`config.mk`:
```
export PLATFORM = asap7
export DESIGN_NAME = bit_field_unit
export DESIGN_NICKNAME = d
export VERILOG_FILES = /design/src/rtl/bit_field_unit.sv
export SDC_FILE = /design/constraint.sdc
export NUM_CORES = 1
export LEC_CHECK = 0
export BUFFER_PORTS_ARGS = -buffer_cell BUFx2_ASAP7_75t_R
export CAP_MARGIN = 20
export CORE_MARGIN = 1
export CORE_UTILIZATION = 54
export CORNER = TC
export DETAILED_ROUTE_END_ITERATION = 8
export GPL_TIMING_DRIVEN = 0
export MAX_ROUTING_LAYER = M5
export PLACE_DENSITY = 0.8
export SETUP_SLACK_MARGIN = 40.0
export SYNTH_ARGS = -nofsm -noshare
export SYNTH_HDL_FRONTEND = slang
export SYNTH_SLANG_ARGS = --single-unit
```
`constraint.sdc`:
```
# times in ps, capacitances in fF
create_clock -name i_clk -period 480 [get_ports i_clk]
set_input_delay 96 -clock i_clk [delete_from_list [all_inputs] [get_ports i_clk]]
set_output_delay 96 -clock i_clk [all_outputs]
set_load 1 [all_outputs]
```
`src/rtl/bit_field_unit.sv`:
```
// Bit-field unit: sets, clears, toggles or extracts a contiguous field of
// an operand, one bit per clock, with a valid/ready request and result handshake.
module bit_field_unit #(
    parameter int BITS = 32,
    localparam int IDXW = $clog2(BITS)
) (
    input  logic            i_clk,
    input  logic            i_rst,
    input  logic            i_valid,
    output logic            o_ready,
    input  logic [1:0]      i_op,
    input  logic [BITS-1:0] i_argA,
    input  logic [BITS-1:0] i_argB,
    input  logic [IDXW:0]   i_len,
    output logic            o_valid,
    input  logic            i_ready,
    output logic [BITS-1:0] o_result,
    output logic            o_error
);

    typedef enum logic [1:0] {
        IDLE,
        BUSY,
        DONE
    } state_t;

    typedef enum logic [1:0] {
        OP_SET = 2'b00,
        OP_CLR = 2'b01,
        OP_TGL = 2'b10,
        OP_TST = 2'b11
    } op_t;

    localparam logic [IDXW:0] BITS_W  = (IDXW+1)'(BITS);
    localparam logic [IDXW:0] LEN_ONE = (IDXW+1)'(1);

    state_t            state_q, state_d;
    op_t               op_q, op_d;
    logic [IDXW-1:0]   idx_q, idx_d;
    logic [IDXW:0]     len_q, len_d;
    logic [IDXW-1:0]   cnt_q, cnt_d;
    logic [BITS-1:0]   a_q, a_d;
    logic [BITS-1:0]   work_q, work_d;
    logic              err_q, err_d;

    logic              idx_high;
    logic [IDXW:0]     field_end;
    logic              illegal;
    logic [IDXW-1:0]   pos;
    logic              last_bit;

    // Request legality: index must fit in IDXW bits, length non-zero,
    // and the field must end at or below the operand MSB.
    always_comb begin
        idx_high  = |i_argB[BITS-1:IDXW];
        field_end = {1'b0, i_argB[IDXW-1:0]} + i_len;
        illegal   = idx_high || (i_len == '0) || (field_end > BITS_W);
    end

    // Bit position handled this cycle and whether it is the final one of the field.
    always_comb begin
        pos      = idx_q + cnt_q;
        last_bit = ({1'b0, cnt_q} == (len_q - LEN_ONE));
    end

    // Next-state and datapath update.
    always_comb begin
        state_d = state_q;
        op_d    = op_q;
        idx_d   = idx_q;
        len_d   = len_q;
        cnt_d   = cnt_q;
        a_d     = a_q;
        work_d  = work_q;
        err_d   = err_q;

        case (state_q)
            IDLE: begin
                if (i_valid) begin
                    op_d  = op_t'(i_op);
                    idx_d = i_argB[IDXW-1:0];
                    len_d = i_len;
                    a_d   = i_argA;
                    cnt_d = '0;
                    if (illegal) begin
                        work_d  = i_argA;
                        err_d   = 1'b1;
                        state_d = DONE;
                    end else begin
                        work_d  = (op_t'(i_op) == OP_TST) ? '0 : i_argA;
                        err_d   = 1'b0;
                        state_d = BUSY;
                    end
                end
            end

            BUSY: begin
                case (op_q)
                    OP_SET:  work_d[pos]   = 1'b1;
                    OP_CLR:  work_d[pos]   = 1'b0;
                    OP_TGL:  work_d[pos]   = ~work_q[pos];
                    default: work_d[cnt_q] = a_q[pos];
                endcase
                // Counter parks at len-1 on the final bit so it never
                // steps past the field.
                if (last_bit) begin
                    state_d = DONE;
                end else begin
                    cnt_d = cnt_q + 1'b1;
                end
            end

            DONE: begin
                if (i_ready) begin
                    state_d = IDLE;
                end
            end

            default: begin
                state_d = IDLE;
            end
        endcase
    end

    // State and datapath registers, cleared asynchronously.
    always_ff @(posedge i_clk or posedge i_rst) begin
        if (i_rst) begin
            state_q <= IDLE;
            op_q    <= OP_SET;
            idx_q   <= '0;
            len_q   <= '0;
            cnt_q   <= '0;
            a_q     <= '0;
            work_q  <= '0;
            err_q   <= 1'b0;
        end else begin
            state_q <= state_d;
            op_q    <= op_d;
            idx_q   <= idx_d;
            len_q   <= len_d;
            cnt_q   <= cnt_d;
            a_q     <= a_d;
            work_q  <= work_d;
            err_q   <= err_d;
        end
    end

    // Outputs decoded directly from registered state.
    always_comb begin
        o_ready  = (state_q == IDLE);
        o_valid  = (state_q == DONE);
        o_result = work_q;
        o_error  = err_q;
    end

endmodule

```
`asap7_excerpts/config.mk`:
```
# From asap7/config.mk (excerpt)
# A value set with ?= is a default, which the design's own settings replace.
export DONT_USE_CELLS          = *x1p*_ASAP7* *xp*_ASAP7*
export DONT_USE_CELLS          += SDF* ICG*
export IO_PLACER_H             ?= M4
export IO_PLACER_V             ?= M5
export MIN_ROUTING_LAYER       ?= M2
export MIN_CLK_ROUTING_LAYER   ?= M4
export MAX_ROUTING_LAYER       ?= M7
```
`asap7_excerpts/tech.lef`:
```
# From asap7/lef/asap7_tech_1x_201209.lef (excerpt)
LAYER M2
  TYPE ROUTING ;
  DIRECTION HORIZONTAL ;
  WIDTH 0.018 ;
  PITCH 0.045 0.036 ;
END M2
LAYER M3
  TYPE ROUTING ;
  DIRECTION VERTICAL ;
  PITCH 0.036 ;
  WIDTH 0.018 ;
END M3
LAYER M4
  TYPE ROUTING ;
  DIRECTION HORIZONTAL ;
  PITCH 0.048 ;
  WIDTH 0.024 ;
END M4
LAYER M5
  TYPE ROUTING ;
  DIRECTION VERTICAL ;
  PITCH 0.048 ;
  WIDTH 0.024 ;
END M5
LAYER M6
  TYPE ROUTING ;
  DIRECTION HORIZONTAL ;
  PITCH 0.064 ;
  WIDTH 0.032 ;
END M6
LAYER M7
  TYPE ROUTING ;
  DIRECTION VERTICAL ;
  PITCH 0.064 ;
  WIDTH 0.032 ;
  TYPE ROUTING ;
  DIRECTION VERTICAL ;
END M7
# From asap7/lef/asap7sc7p5t_28_R_1x_220121a.lef (excerpt)
SITE asap7sc7p5t
  CLASS CORE ;
  SIZE 0.054 BY 0.270 ;
END asap7sc7p5t
```
`asap7_excerpts/setRC.tcl`:
```
# From asap7/setRC.tcl (excerpt)
# Resistance in kohm and capacitance in fF, per um of wire. Final timing uses extracted values instead.
set_layer_rc -layer M2 -resistance 4.62311E-02 -capacitance 1.84542E-01
set_layer_rc -layer M3 -resistance 3.63251E-02 -capacitance 1.53955E-01
set_layer_rc -layer M4 -resistance 2.03083E-02 -capacitance 1.89434E-01
set_layer_rc -layer M5 -resistance 1.93005E-02 -capacitance 1.71593E-01
set_layer_rc -layer M6 -resistance 1.18619E-02 -capacitance 1.76146E-01
set_layer_rc -layer M7 -resistance 1.25311E-02 -capacitance 1.47030E-01
set_wire_rc -signal -resistance 3.23151E-02 -capacitance 1.73323E-01
set_wire_rc -clock -resistance 5.13971E-02 -capacitance 1.44549E-01
```
`asap7_excerpts/cells.lib`:
```
/* Excerpt of the cell library that the flow read, with its values unchanged. Cells: for some kinds
   of gate, the type with the most instances after synthesis of run 1. It also covers part of the
   worst setup path after synthesis of run 1. Some of that path's arcs have their delay table, with
   only the index points near the path's slews and loads. Of an arc's conditions, only those that
   set its delay on the path are kept. Further tables are examples, with their first few index
   points only. All files have the units and conditions of the first. Everything else is left out.
   */
/* asap7/lib/NLDM/asap7sc7p5t_AO_RVT_TT_nldm_211120.lib.gz */
library (asap7sc7p5t_AO_RVT_TT_nldm_211120) {
  delay_model : table_lookup;
  capacitive_load_unit (1,ff);
  leakage_power_unit : "1pW";
  time_unit : "1ps";
  voltage_unit : "1V";
  nom_temperature : 25;
  nom_voltage : 0.7;
  operating_conditions (PVT_0P7V_25C) {
    process : 1;
    temperature : 25;
    voltage : 0.7;
  }
  power_lut_template (power_template_7x7_x1) {
    variable_1 : input_transition_time;
    variable_2 : total_output_net_capacitance;
  }
  cell (AO21x1_ASAP7_75t_R) {
    area : 0.08748;
    leakage_power () {
      value : 121.333;
    }
    pin (Y) {
      direction : output;
      function : "(A1 * A2) + (B)";
      max_capacitance : 46.08;
      internal_power () {
        related_pin : "B";
        when : "(!A1 * !A2)";
        rise_power (power_template_7x7_x1) {
          index_1 ("5, 10, 20");
          index_2 ("0.72, 1.44, 2.88");
          values ( \
            "0.101072, 0.105126, 0.108445", \
            "0.096912, 0.100737, 0.104178", \
            "0.092836, 0.0960597, 0.100402" \
          );
        }
      }
    }
    pin (A1) {
      direction : input;
      capacitance : 0.556025;
    }
    pin (A2) {
      direction : input;
      capacitance : 0.57002;
    }
    pin (B) {
      direction : input;
      capacitance : 0.570737;
    }
  }
}
/* asap7/lib/NLDM/asap7sc7p5t_INVBUF_RVT_TT_nldm_220122.lib.gz */
library (asap7sc7p5t_INVBUF_RVT_TT_nldm_211120) {
  lu_table_template (delay_template_7x7_x1) {
    variable_1 : input_net_transition;
    variable_2 : total_output_net_capacitance;
  }
  cell (BUFx2_ASAP7_75t_R) {
    area : 0.0729;
    leakage_power () {
      value : 136.426;
    }
    pin (Y) {
      direction : output;
      function : "A";
      max_capacitance : 92.16;
      timing () {
        related_pin : "A";
        timing_sense : positive_unate;
        timing_type : combinational;
        cell_rise (delay_template_7x7_x1) {
          index_1 ("20, 40, 80");
          index_2 ("5.76, 11.52, 23.04");
          values ( \
            "31.5351, 43.0399, 65.9169", \
            "37.1229, 48.6769, 71.4952", \
            "44.615, 56.2311, 79.1033" \
          );
        }
      }
    }
    pin (A) {
      direction : input;
      capacitance : 0.534279;
    }
  }
  cell (INVx1_ASAP7_75t_R) {
    area : 0.04374;
    pin (Y) {
      direction : output;
      function : "!A";
      max_capacitance : 46.08;
      timing () {
        related_pin : "A";
        timing_sense : negative_unate;
        timing_type : combinational;
        cell_fall (delay_template_7x7_x1) {
          index_1 ("40, 80, 160");
          index_2 ("1.44, 2.88");
          values ( \
            "17.8226, 24.5832", \
            "23.7179, 33.1966", \
            "31.2389, 44.3655" \
          );
        }
      }
    }
    pin (A) {
      direction : input;
      capacitance : 0.619928;
    }
  }
}
/* asap7/lib/NLDM/asap7sc7p5t_OA_RVT_TT_nldm_211120.lib.gz */
library (asap7sc7p5t_OA_RVT_TT_nldm_211120) {
  lu_table_template (delay_template_7x7_x1) {
    variable_1 : input_net_transition;
    variable_2 : total_output_net_capacitance;
  }
  cell (OA211x2_ASAP7_75t_R) {
    area : 0.11664;
    pin (Y) {
      direction : output;
      function : "(A1 * B * C) + (A2 * B * C)";
      max_capacitance : 92.16;
      timing () {
        related_pin : "C";
        timing_sense : positive_unate;
        timing_type : combinational;
        when : "(A1 * A2 * B)";
        cell_fall (delay_template_7x7_x1) {
          index_1 ("10, 20, 40");
          index_2 ("1.44, 2.88");
          values ( \
            "38.6479, 42.7264", \
            "42.104, 46.1781", \
            "49.774, 53.8421" \
          );
        }
      }
    }
    pin (A1) {
      direction : input;
      capacitance : 0.488092;
    }
    pin (A2) {
      direction : input;
      capacitance : 0.516908;
    }
    pin (B) {
      direction : input;
      capacitance : 0.393812;
    }
    pin (C) {
      direction : input;
      capacitance : 0.404454;
    }
  }
}
/* asap7/lib/NLDM/asap7sc7p5t_SEQ_RVT_TT_nldm_220123.lib */
library (asap7sc7p5t_SEQ_RVT_TT_nldm_220123) {
  power_lut_template (passive_power_template_7x1) {
    variable_1 : input_transition_time;
  }
  cell (DFFASRHQNx1_ASAP7_75t_R) {
    area : 0.37908;
    leakage_power () {
      value : 288.555;
    }
    pin (QN) {
      direction : output;
      function : "IQN";
      max_capacitance : 46.08;
    }
    pin (CLK) {
      direction : input;
      capacitance : 0.462899;
      internal_power () {
        when : "(!D * !RESETN * !SETN * !QN)";
        rise_power (passive_power_template_7x1) {
          index_1 ("5, 10, 20");
          values ( \
            "0.267014, 0.264108, 0.259228" \
          );
        }
      }
    }
    pin (D) {
      direction : input;
      capacitance : 0.561679;
    }
    pin (RESETN) {
      direction : input;
      capacitance : 0.73979;
    }
    pin (SETN) {
      direction : input;
      capacitance : 1.07945;
    }
    ff (IQN,IQNN) {
      clear : "!SETN";
      clocked_on : "CLK";
      next_state : "!D";
      preset : "!RESETN";
    }
  }
}
/* asap7/lib/NLDM/asap7sc7p5t_SIMPLE_RVT_TT_nldm_211120.lib.gz */
library (asap7sc7p5t_SIMPLE_RVT_TT_nldm_211120) {
  lu_table_template (delay_template_7x7_x1) {
    variable_1 : input_net_transition;
    variable_2 : total_output_net_capacitance;
  }
  cell (AND3x1_ASAP7_75t_R) {
    area : 0.08748;
    leakage_power () {
      value : 100.76;
    }
    pin (Y) {
      direction : output;
      function : "(A * B * C)";
      max_capacitance : 46.08;
      timing () {
        related_pin : "B";
        timing_sense : positive_unate;
        timing_type : combinational;
        cell_fall (delay_template_7x7_x1) {
          index_1 ("20, 40");
          index_2 ("0.72, 1.44");
          values ( \
            "19.7583, 22.4385", \
            "24.8667, 27.6454" \
          );
        }
      }
    }
    pin (A) {
      direction : input;
      capacitance : 0.589755;
    }
    pin (B) {
      direction : input;
      capacitance : 0.553015;
    }
    pin (C) {
      direction : input;
      capacitance : 0.55229;
    }
  }
  cell (NAND2x1_ASAP7_75t_R) {
    area : 0.08748;
    leakage_power () {
      value : 91.2355;
    }
    pin (Y) {
      direction : output;
      function : "(!A) + (!B)";
      max_capacitance : 46.08;
    }
    pin (A) {
      direction : input;
      capacitance : 0.990183;
    }
    pin (B) {
      direction : input;
      capacitance : 0.990331;
    }
  }
  cell (NOR2x1_ASAP7_75t_R) {
    area : 0.08748;
    pin (Y) {
      direction : output;
      function : "(!A * !B)";
      max_capacitance : 46.08;
      timing () {
        related_pin : "A";
        timing_sense : negative_unate;
        timing_type : combinational;
        cell_rise (delay_template_7x7_x1) {
          index_1 ("20, 40, 80");
          index_2 ("0.72, 1.44, 2.88");
          values ( \
            "13.4771, 16.6966, 22.4117", \
            "16.7342, 20.6124, 27.3509", \
            "20.8504, 25.9927, 34.468" \
          );
        }
      }
    }
    pin (A) {
      direction : input;
      capacitance : 1.00136;
    }
    pin (B) {
      direction : input;
      capacitance : 1.01718;
    }
  }
  cell (OR4x1_ASAP7_75t_R) {
    area : 0.10206;
    pin (Y) {
      direction : output;
      function : "(A) + (B) + (C) + (D)";
      max_capacitance : 46.08;
      timing () {
        related_pin : "A";
        timing_sense : positive_unate;
        timing_type : combinational;
        cell_fall (delay_template_7x7_x1) {
          index_1 ("5, 10");
          index_2 ("0.72, 1.44");
          values ( \
            "31.7586, 35.8419", \
            "32.5444, 36.6141" \
          );
        }
      }
    }
    pin (A) {
      direction : input;
      capacitance : 0.596175;
    }
    pin (B) {
      direction : input;
      capacitance : 0.551855;
    }
    pin (C) {
      direction : input;
      capacitance : 0.547777;
    }
    pin (D) {
      direction : input;
      capacitance : 0.567232;
    }
  }
}
```
Use of the excerpt's cells after synthesis of run 1
Instances and area
  AO21x1: number 110, total area 9.623 sq um
  NAND2x1: number 110, total area 9.623 sq um
  DFFASRHQNx1: number 85, total area 32.222 sq um
  BUFx2: number 77, total area 5.613 sq um
  AND3x1: number 71, total area 6.211 sq um
  INVx1: number 63, total area 2.756 sq um
  OA211x2: number 53, total area 6.182 sq um
  OR4x1: number 22, total area 2.245 sq um
  NOR2x1: number 11, total area 0.962 sq um
  types not in the excerpt (29): number 309, total area 34.759 sq um
  all cells: number 911, total area 110.196 sq um

Worst setup path after synthesis of run 1, arc by arc
Ideal clock, no wire load.
Start of the path
  path kind: reg2reg
  launch clock arrival: 0.0 ps
Arcs
  DFFASRHQNx1: arc CLK to QN, edges rise to fall, slew at the input 0.0 ps, fanout 2, load 1.60 fF, cell delay 57.4 ps, arrival at the output 57.4 ps
  BUFx3: arc A to Y, edges fall to fall, slew at the input 28.9 ps, fanout 10, load 7.52 fF, cell delay 32.9 ps, arrival at the output 90.3 ps
  NOR2x1: arc A to Y, edges fall to rise, slew at the input 21.6 ps, fanout 1, load 1.49 fF, cell delay 17.2 ps, arrival at the output 107.5 ps
  FAx1: arc CI to SN, edges rise to rise, slew at the input 26.3 ps, fanout 6, load 3.72 fF, cell delay 94.2 ps, arrival at the output 201.7 ps
  INVx1: arc A to Y, edges rise to fall, slew at the input 110.2 ps, fanout 5, load 2.64 fF, cell delay 35.6 ps, arrival at the output 237.3 ps
  BUFx2: arc A to Y, edges fall to fall, slew at the input 41.0 ps, fanout 10, load 5.50 fF, cell delay 38.5 ps, arrival at the output 275.8 ps
  AND3x1: arc B to Y, edges fall to fall, slew at the input 23.4 ps, fanout 1, load 0.59 fF, cell delay 20.2 ps, arrival at the output 296.0 ps
  OR4x1: arc A to Y, edges fall to fall, slew at the input 7.9 ps, fanout 1, load 0.55 fF, cell delay 31.3 ps, arrival at the output 327.2 ps
  OR3x1: arc C to Y, edges fall to fall, slew at the input 12.9 ps, fanout 1, load 0.40 fF, cell delay 28.1 ps, arrival at the output 355.3 ps
  OA211x2: arc C to Y, edges fall to fall, slew at the input 10.8 ps, fanout 1, load 1.10 fF, cell delay 38.0 ps, arrival at the output 393.2 ps
  OAI21x1: arc A1 to Y, edges fall to rise, slew at the input 14.4 ps, fanout 5, load 2.66 fF, cell delay 21.0 ps, arrival at the output 414.2 ps
  BUFx2: arc A to Y, edges rise to rise, slew at the input 30.9 ps, fanout 10, load 6.20 fF, cell delay 35.5 ps, arrival at the output 449.7 ps
  AND4x1: arc C to Y, edges rise to rise, slew at the input 31.1 ps, fanout 1, load 0.48 fF, cell delay 32.5 ps, arrival at the output 482.2 ps
  OA211x2: arc A1 to Y, edges rise to rise, slew at the input 12.9 ps, fanout 1, load 0.56 fF, cell delay 25.8 ps, arrival at the output 508.0 ps
End of the path
  arrival time: 508.0 ps
  required time: 460.4 ps
  slack: -47.5 ps

==> impl_metrics.ini, run 1 <==
[yosys]
yosysWarnings = 1
syn-instance-count = 911
synth-seq-cells = 85
synth_area_leaders = DFFASRHQNx1 (29%), AO21x1 (8.7%), NAND2x1 (8.7%)
synth_common_cells = AO21x1 (110), NAND2x1 (110), DFFASRHQNx1 (85)
ys.flop_type = DFFASRHQNx1
async_reset_ff_share_pct = 100
synth_largest_area_cell = DFFASRHQNx1
synth.avg_cell_area_um2 = 0.121
yosys.area.top_type_share_pct = 29.2
seq_area_frac_synth_pct = 29.2
synth.distinct_cells = 38
synth_area_um2 = 110

[setup_path]
worstPathArrival_ps = 577
r2r_slack_ps = -33
r2r-end = o_result[1]
critPathRequiredTime_ps = 544
crit_chain = BUFx6f > NOR2x2 > FAx1 > INVx1 > FAx1 > XNOR2x2 > XOR2x2 > OR4x1 > OA31x2 > OA211x2 > BUFx6f > AO32x1 > AO221x1 > AO21x2
end_kind = register
cp_top_family = compound AO/OA/AOI/OAI gates
critPathKind = reg2reg
max_stage_delay_ps = 66
worstReg2RegStart = cnt_q[0]
critPathBufInv = 3
r2r_cells = 14
start_kind = register
crit_slowest_cell = DFFASRHQNx1
critical_path.max_fanout = 7

[detailed_routing]
vias = 10338
m2Wirelength_um = 1060
wire_per_inst_um = 2.87
drt-pass1-iter-count = 4
drcViolationCount = 0
dr_wl_m3_um = 1680
dr_wl_m4_um = 697
drt_iter0_markers = 369
postRouteAntennaNets = 0
viasPerCell = 8.28
routed_wl_um = 3580

[layout]
nets = 1220
multi_input_area_um2 = 68.8
utilization_pct = 65.1
nFillCells = 1171
antenna_cells = 0
area_growth_pct = 18.3
ff_latch_area_um2 = 32.2
drive_gt1_share_pct = 39.4

[clock_network]
cts_buffer_depth = 2
clk_pin_slew_ps = 27
cts_root_buffer = BUFx4
clock_latency_ps = 69
ctsHoldBuffers = 0
cts-buffers-inserted = 9
htreeDepth = 3
clkSinkCount = 85
cts_tree = built

[sta]
relSlewSlack_pct = 71.5
setup_tns_ps = -719
fin_skew_ps = 6.04
setup_viol = 32
min_period_ps = 513
fmax_mhz = 1950
maxSlewViolCount = 0
fin_crit_sh_pct = 107
fin_ws_ps = -33.5
worst_pin_slew_ps = 91.3
rsz0062_at_grt = true
finalHoldViolations = 0

[run]
maxCapViolCount = 0

[pwr]
power_frac_comb_pct = 55.9
ir_drop_uv = 2740
p_clk_share_pct = 13.2
power_density_nw_per_um2 = 7520
p_seq_share_pct = 30.8
power_leakage_uw = 0.0999
power.switching_uw = 414
p_int_uw = 567
switching_share_pct = 42.2

[die]
die_x_um = 16.3
start_util_pct = 55.1
die_y_um = 16.3
die_area_um2 = 265
ioPinCount = 111
rows = 52
core_um2 = 200

[placement]
hpwlAfterDp_um = 2640
routabilityCongestion = 0.737
port_buffers = 110

[outcome]
status = finished, violations left
violations = negative setup slack

[global_routing]
grt_pass1_wl_um = 5210
grt_overflow = 0
grt_max_degree = 43
grt.total_usage_pct = 20.9
grt_pass1_vias = 9167

[worst_hold_path]
holdCritPathClass = in2async
-- layout by cell type, fill, tap and decap left out, drive strengths merged, types with 7 or more instances in the layout --
master,netlist,final
AO21,111,111
OAI21,11,11
DFFASRHQN,85,85
OR4,22,22
AND2,50,50
AND3,71,71
AO221,24,24
OR2,16,16
NAND2,110,110
AOI21,21,21
OA21,66,66
OR3,34,34
OR5,10,10
AO32,7,7
NOR2,11,11
INV,63,66
OA211,53,53
XNOR2,8,8
BUF,84,230
AND4,21,21
TIEHI,1,85
-- power by group through the flow --
stage / clock network [uW] / registers (uW) / logic (uW)
after global placement: 0 / 308 / 487
final: 130 / 302 / 548
after floorplan: 0 / 299 / 387
after CTS: 129 / 301 / 533
after detailed placement: 0 / 308 / 492
after global routing: 136 / 305 / 561
-- logic make-up (layout without fill, tap and decap cells) --
logic type,count (synthesis),after routing,share of synthesized area (%)
AO/OA/AOI/OAI,307,307,30.3
XOR/XNOR,14,14,2.04
adder cells (fa/ha/maj),6,6,0.979
buffers and inverters,147,297,8.39
flip-flops,85,85,29.2
other,1,85,0.0397
AND/OR/NAND/NOR,351,351,29.1
-- flip-flops by register name (all words and copies together), names as in the netlist --
name / cells
a_q: 32
state_q: 2
op_q: 2
len_q: 6
cnt_q: 5
o_result: 32
idx_q: 5
o_error: 1
-- metrics by stage --
stage          cells  power [uW]  area, um^2  setup slack [ps]  hold WS, ps
6_report        1249         981         130             -33.5         28.3
5_1_grt         1249        1000         130             -40.3         24.5
4_1_cts         1244         963         130             -25.1         27.6
3_5_place_dp    1211         800         126              -144         70.9
3_3_place_gp    1209         795         125              -142         69.6
2_1_floorplan    995         686         114             -29.5         68.1
-- metal layers --
metal  vias up  global-route usage (%)  share of wire [%]
M7           -                       -                  0
M2        5321                    35.7                 30
M6           0                       -                  0
M3        1201                    32.0                 47
M1        3624                       -                  -
M5           0                    3.88                4.2
M4         192                    6.74                 19
-- worst reg2reg max path, delay by kind of cell (launching register included) --
kind	cells	stage delay (ps)
xor+xnor	2	80
simple gates	2	56
compound gates	5	180
fa+ha+maj	2	57
buf+inv	3	73
flops	1	66
-- final cells by class --
cell class                      instances  area share (%)
Tie cell                               85            2.85
Clock buffer                           12           0.951
Sequential cell                        85            24.7
Tap cell                              104            2.33
Clock inverter                          4           0.447
Multi-Input combinational cell        678            52.8
Buffer                                 84            5.38
Inverter                               63            2.18
Timing Repair Buffer                  134            8.38
-- worst max-delay path by stage --
| stage | slack [ps] | start | to | cells after the start |
|---|---|---|---|---|
| global placement | -142 | cnt_q[0] | o_result[1] | 13 |
| CTS | -25 | cnt_q[0] | o_result[16] | 14 |
| floorplan | -30 | cnt_q[0] | o_result[31] | 12 |
| global route | -40 | cnt_q[0] | o_result[25] | 14 |
| detailed placement | -144 | cnt_q[1] | o_result[1] | 13 |
| finish | -33 | cnt_q[0] | o_result[1] | 14 |
-- repair_timing --
item                       in CTS  in global routing
pin swaps                      12                 14
resized for setup              23                  2
setup endpoints to repair      32                 32
cloned                          3                  1
setup buffers                  14                  4
Note: power is estimated with default switching activity, not from simulation.
==> inputs of run 2 (changes only) <==
--- a/config.mk
+++ b/config.mk
@@ -13,7 +13,7 @@
 export DETAILED_ROUTE_END_ITERATION = 8
 export GPL_TIMING_DRIVEN = 0
 export MAX_ROUTING_LAYER = M5
-export PLACE_DENSITY = 0.8
+export PLACE_DENSITY = 0.76
 export SETUP_SLACK_MARGIN = 40.0
 export SYNTH_ARGS = -nofsm -noshare
 export SYNTH_HDL_FRONTEND = slang
==> run 2 against run 1 <==
The run still ends with negative setup slack unresolved. Global-route usage is 0.55 points higher. Sequential share of layout area is essentially flat. Critical path depth grew 1. First-iteration DRC count fell by 20%. Worst setup slack got worse by 1.3 ps. Flip-flop and latch count unchanged. Critical endpoint is now o_result[12]. Largest cell class unchanged. Largest power group unchanged. Highest routed layer unchanged.
==> impl_metrics.ini, run 2 (synthesis results as in run 1) <==
[clock_network]
clkSinkCount = 85
clk_pin_slew_ps = 35
ctsHoldBuffers = 0
cts-buffers-inserted = 9
clock_latency_ps = 72
cts_root_buffer = BUFx4
htreeDepth = 3
cts_buffer_depth = 2
cts_tree = built

[setup_path]
start_kind = register
cp.depth = 15
crit_chain = BUFx6f > NOR2x2 > FAx1 > BUFx3 > INVx1 > BUFx3 > AND3x1 > OR4x1 > OR3x1 > OA211x2 > OAI21x1 > BUFx6f > BUFx12f > AND4x1 > OA211x2
worstPathArrival_ps = 568
critPathCapture = o_result[12]
timing.critical_path.from = cnt_q[0]
r2r-end = o_result[12]
critPathKind = reg2reg
r2r_cells = 15
critPathRequiredTime_ps = 533
critical_path.max_fanout = 10
r2r_slack_ps = -35
cp_top_family = buffers and inverters
critPathBufInv = 6
worstReg2RegStart = cnt_q[0]
max_stage_delay_ps = 69
end_kind = register
crit_slowest_cell = DFFASRHQNx1

[global_routing]
grt_overflow = 0
busiest_layer = M2
use_m3_pct = 33.4
m2_usage_pct = 36.1
grt.total_usage_pct = 21.4
grt_max_degree = 38
grt_pass1_vias = 9228
m4_usage_pct = 6.25
grt_pass1_wl_um = 5310

[detailed_routing]
drt-pass1-iter-count = 4
wire_per_inst_um = 2.94
viasPerCell = 8.50
vias = 10587
postRouteAntennaNets = 0
drt_iter0_markers = 294
drcViolationCount = 0
routed_wl_um = 3670

[worst_hold_path]
holdCritPathClass = in2async

[sta]
worst_pin_slew_ps = 94.4
finalHoldViolations = 0
rsz0062_at_grt = true
fin_crit_sh_pct = 107
maxSlewViolCount = 0
hold-worst-slack_ps = 31.2
setup_viol = 32
min_period_ps = 515
fmax_mhz = 1940
setup_tns_ps = -869
fin_ws_ps = -34.7
relSlewSlack_pct = 70.5
fin_skew_ps = 7.41

[pwr]
power_density_nw_per_um2 = 7700
p_int_uw = 575
switching_share_pct = 42.8
power.switching_uw = 430
p_clk_share_pct = 14.0
power_frac_comb_pct = 55.8
power_leakage_uw = 0.100
ir_drop_uv = 3030
p_seq_share_pct = 30.2

[layout]
layout_commonest_cell = BUFx2
nets = 1217
utilization_pct = 65.2
antenna_cells = 0
most-common-layout-cells = BUFx2 (181), NAND2x1 (110), AO21x1 (109), DFFASRHQNx1 (85), TIEHIx1 (85)
final_area_um2 = 131
drive_gt1_share_pct = 39.1
area_growth_pct = 18.4

[die]
die_x_um = 16.3
start_util_pct = 55.1
ioPinCount = 111
rows = 52
core_um2 = 200
die_area_um2 = 265
die_y_um = 16.3

[run]
maxCapViolCount = 0

[placement]
port_buffers = 110
placedInstanceArea_um2 = 126
hpwlAfterDp_um = 2690
routabilityCongestion = 0.734

[outcome]
status = finished, violations left
violations = negative setup slack
-- run 2: metrics by stage --
step	total power, uW	cells	setup slack [ps]
after floorplan	686	995	-29.5
after global placement	799	1209	-123
after detailed placement	803	1211	-123
after CTS	983	1245	-34.5
after global routing	1020	1246	-44.8
final	1010	1246	-34.7
-- run 2: cell type report --
cell class              instances  area [um^2]
well taps                     104         3.03
clock buffers                  10         1.12
fillers                      1226         69.6
flip-flops and latches         85         32.2
repair buffers                131         10.7
tie cells                      85         3.72
inverters                      63         2.81
clock inverters                 6        0.860
plain buffers                  84         7.23
multi-input cells             678         68.8
-- run 2: how the worst min path moves through the flow --
stage | endpoint | cells after the start | from | slack [ps]
finish | a_q[8] | 2 | i_rst | 31
detailed placement | a_q[21] | 2 | a_q[21] | 70
floorplan | a_q[16] | 2 | a_q[16] | 68
global placement | a_q[21] | 2 | a_q[21] | 70
CTS | a_q[9] | 2 | i_rst | 34
global route | a_q[9] | 2 | i_rst | 32
-- run 2: worst register-to-register path, stage by stage, from the launching register on --
cell	delay, ps
DFFASRHQNx1	69
BUFx6f	25
NOR2x2	12
FAx1	45
BUFx3	30
INVx1	24
BUFx3	36
AND3x1	23
OR4x1	33
OR3x1	29
OA211x2	42
OAI21x1	18
BUFx6f	26
BUFx12f	24
AND4x1	33
OA211x2	28
-- run 2: power by group through the flow --
stage | clock [uW] | sequential [uW] | combinational (uW)
floorplan | 0 | 299 | 387
global placement | 0 | 309 | 490
detailed placement | 0 | 309 | 494
CTS | 139 | 302 | 542
global route | 145 | 305 | 571
finish | 141 | 303 | 561
-- run 2: routing by layer --
metal | part of all wire [%] | wire (um)
M3 | 47 | 1740
M2 | 30 | 1090
M6 | 0 | 0
M4 | 18 | 655
M5 | 5.1 | 187
M7 | 0 | 0
-- run 2: repair_timing --
action / CTS / global route
pin swaps: 21 / 10
setup buffers: 13 / 1
gates cloned: 5 / 0
resized for setup: 25 / 4
setup endpoints to repair: 32 / 32
hold endpoints to repair: 0 / 0
==> inputs of run 3 (changes only) <==
--- a/config.mk
+++ b/config.mk
@@ -7,6 +7,7 @@
 export LEC_CHECK = 0
 export BUFFER_PORTS_ARGS = -buffer_cell BUFx2_ASAP7_75t_R
 export CAP_MARGIN = 20
+export CORE_ASPECT_RATIO = 1.75
 export CORE_MARGIN = 1
 export CORE_UTILIZATION = 54
 export CORNER = TC
@@ -14,7 +15,6 @@
 export GPL_TIMING_DRIVEN = 0
 export MAX_ROUTING_LAYER = M5
 export PLACE_DENSITY = 0.76
-export SETUP_SLACK_MARGIN = 40.0
 export SYNTH_ARGS = -nofsm -noshare
 export SYNTH_HDL_FRONTEND = slang
 export SYNTH_SLANG_ARGS = --single-unit
==> run 3 against run 2 <==
The flow still finishes with violations (negative setup slack). Die area up 0.84%. Combinational power rose by 0.9%. Non-clock buffer count decreased by 1. Worst hold slack improved by 5.1 ps. Final area grew 0.51%. Via count shrank 1.8%. Critical path type unchanged. Critical endpoint is now o_result[1]. Largest power group unchanged.
==> impl_metrics.ini, run 3 (synthesis results as in run 1) <==
[setup_path]
critPathCapture = o_result[1]
r2r-end = o_result[1]
critPathRequiredTime_ps = 545
r2r_slack_ps = -35
cp_top_family = compound AO/OA/AOI/OAI gates
critPathBufInv = 3
r2r_cells = 14
critPathKind = reg2reg
critical_path.max_fanout = 5
cp.depth = 14
timing.critical_path.from = cnt_q[0]
crit_slowest_cell = DFFASRHQNx1
end_kind = register
worstReg2RegStart = cnt_q[0]
crit_chain = BUFx6f > NOR2x2 > FAx1 > INVx1 > FAx1 > XNOR2x2 > XOR2x2 > OR4x1 > OA31x2 > OA211x2 > BUFx6f > AO32x1 > AO221x1 > AO21x2
max_stage_delay_ps = 67
worstPathArrival_ps = 580
start_kind = register

[clock_network]
clk_pin_slew_ps = 28
htreeDepth = 3
clkSinkCount = 85
cts_tree = built
ctsHoldBuffers = 0
cts-buffers-inserted = 9
cts_buffer_depth = 2
clock_latency_ps = 70
cts_root_buffer = BUFx4

[die]
ioPinCount = 111
start_util_pct = 55.0
core_um2 = 200
rows = 69
die_x_um = 12.8
die_y_um = 20.9
die_area_um2 = 267

[detailed_routing]
vias = 10395
top_layer = M5
drt-pass1-iter-count = 4
postRouteAntennaNets = 0
dr_wl_m4_um = 426
drcViolationCount = 0
routed_wl_um = 3830
m2Wirelength_um = 1030
wire_per_inst_um = 2.99
drt_iter0_markers = 266
viasPerCell = 8.13
dr_wl_m3_um = 2040

[sta]
min_period_ps = 515
relSlewSlack_pct = 71.6
maxSlewViolCount = 0
fin_skew_ps = 6.20
fin_ws_ps = -35.5
worst_pin_slew_ps = 91.0
fin_crit_sh_pct = 107
setup_viol = 32
fmax_mhz = 1940
finalHoldViolations = 0
rsz0062_at_grt = true

[placement]
routabilityCongestion = 0.781
port_buffers = 110
place_inst = 1245
placedInstanceArea_um2 = 127
hpwlAfterDp_um = 2900

[pwr]
power_density_nw_per_um2 = 7690
power_leakage_uw = 0.0999
total_power_uw = 1010
ir_drop_uv = 4040

[worst_hold_path]
holdCritPathClass = in2async

[global_routing]
grt_pass1_wl_um = 5430
grt_pass1_vias = 9346
grt_overflow = 0
grt_max_degree = 34
grt.total_usage_pct = 22.2

[outcome]
status = finished, violations left
violations = negative setup slack

[layout]
drive_gt1_share_pct = 39.1
ff_latch_area_um2 = 32.2
nFillCells = 1200
nets = 1216
final_cells = 1279
final_area_um2 = 131
multi_input_area_um2 = 68.8
antenna_cells = 0
area_growth_pct = 19.1
layout_commonest_cell = BUFx2
most-common-layout-cells = BUFx2 (179), NAND2x1 (110), AO21x1 (109), DFFASRHQNx1 (85), TIEHIx1 (85)

[run]
maxCapViolCount = 0
-- run 3: changes by cell type in the layout (fill, tap and decap cells not counted), sizes merged --
cell	before	now
BUF	225	226
INV	68	67
CKINVDC	1	0
-- run 3: report_power, final --
part	switching (uW)	internal [uW]	total (uW)
combinational	288	278	566
clock	80.1	57.4	137
sequential	53.8	251	305
total	422	586	1010
-- run 3: worst reg2reg max path, delay by kind of cell (launching register included) --
kind | cells | stage delay [ps]
buffers and inverters | 3 | 74
DFF | 1 | 67
and+or+nand+nor | 2 | 57
xor gates and xnor gates | 2 | 79
adders and majority gates | 2 | 56
AOI/OAI and AO/OA | 5 | 179
-- run 3: final cells by class --
class,instances,share of cell area [%]
buffer,83,5.38
multi-input combinational,678,52.4
tie,85,2.83
sequential,85,24.6
tap,138,3.07
timing repair buffer,131,8.25
clock inverter,4,0.267
clock buffer,12,1.07
inverter,63,2.14
-- run 3: routing by layer --
layer  track usage, %  vias to the layer above
M7                  -                        -
M6                  -                        0
M5               9.68                        0
M4               3.29                      221
M3               38.6                      980
M2               30.8                     5578
M1                  -                     3616
-- run 3: what timing repair did --
| action | in CTS | in global routing |
|---|---|---|
| cloned | 5 | 0 |
| resized for setup | 29 | 2 |
| endpoints found under the setup margin | 32 | 32 |
| pin swaps | 19 | 7 |
| setup buffers | 14 | 0 |
-- run 3: how the worst min path moves through the flow --
stage                   end  slack (ps)  cells past startpoint
detailed placement   a_q[5]          71                      2
global placement    a_q[17]          70                      2
floorplan           a_q[16]          68                      2
CTS                 a_q[20]          37                      2
finish              a_q[20]          36                      2
global route        a_q[20]          36                      2
-- run 3: metrics by stage --
stage                     worst slack [ps]  utilization (%)  hold slack (ps)  setup TNS (ps)
after CTS                            -30.2             65.5             36.7            -677
after detailed placement              -130             63.3             70.6           -3658
after global placement                -128             63.0             70.1           -3577
final                                -35.5             65.5             36.4            -764
after global routing                 -47.0             65.5             35.8           -1210
after floorplan                      -29.5                -             68.1            -699
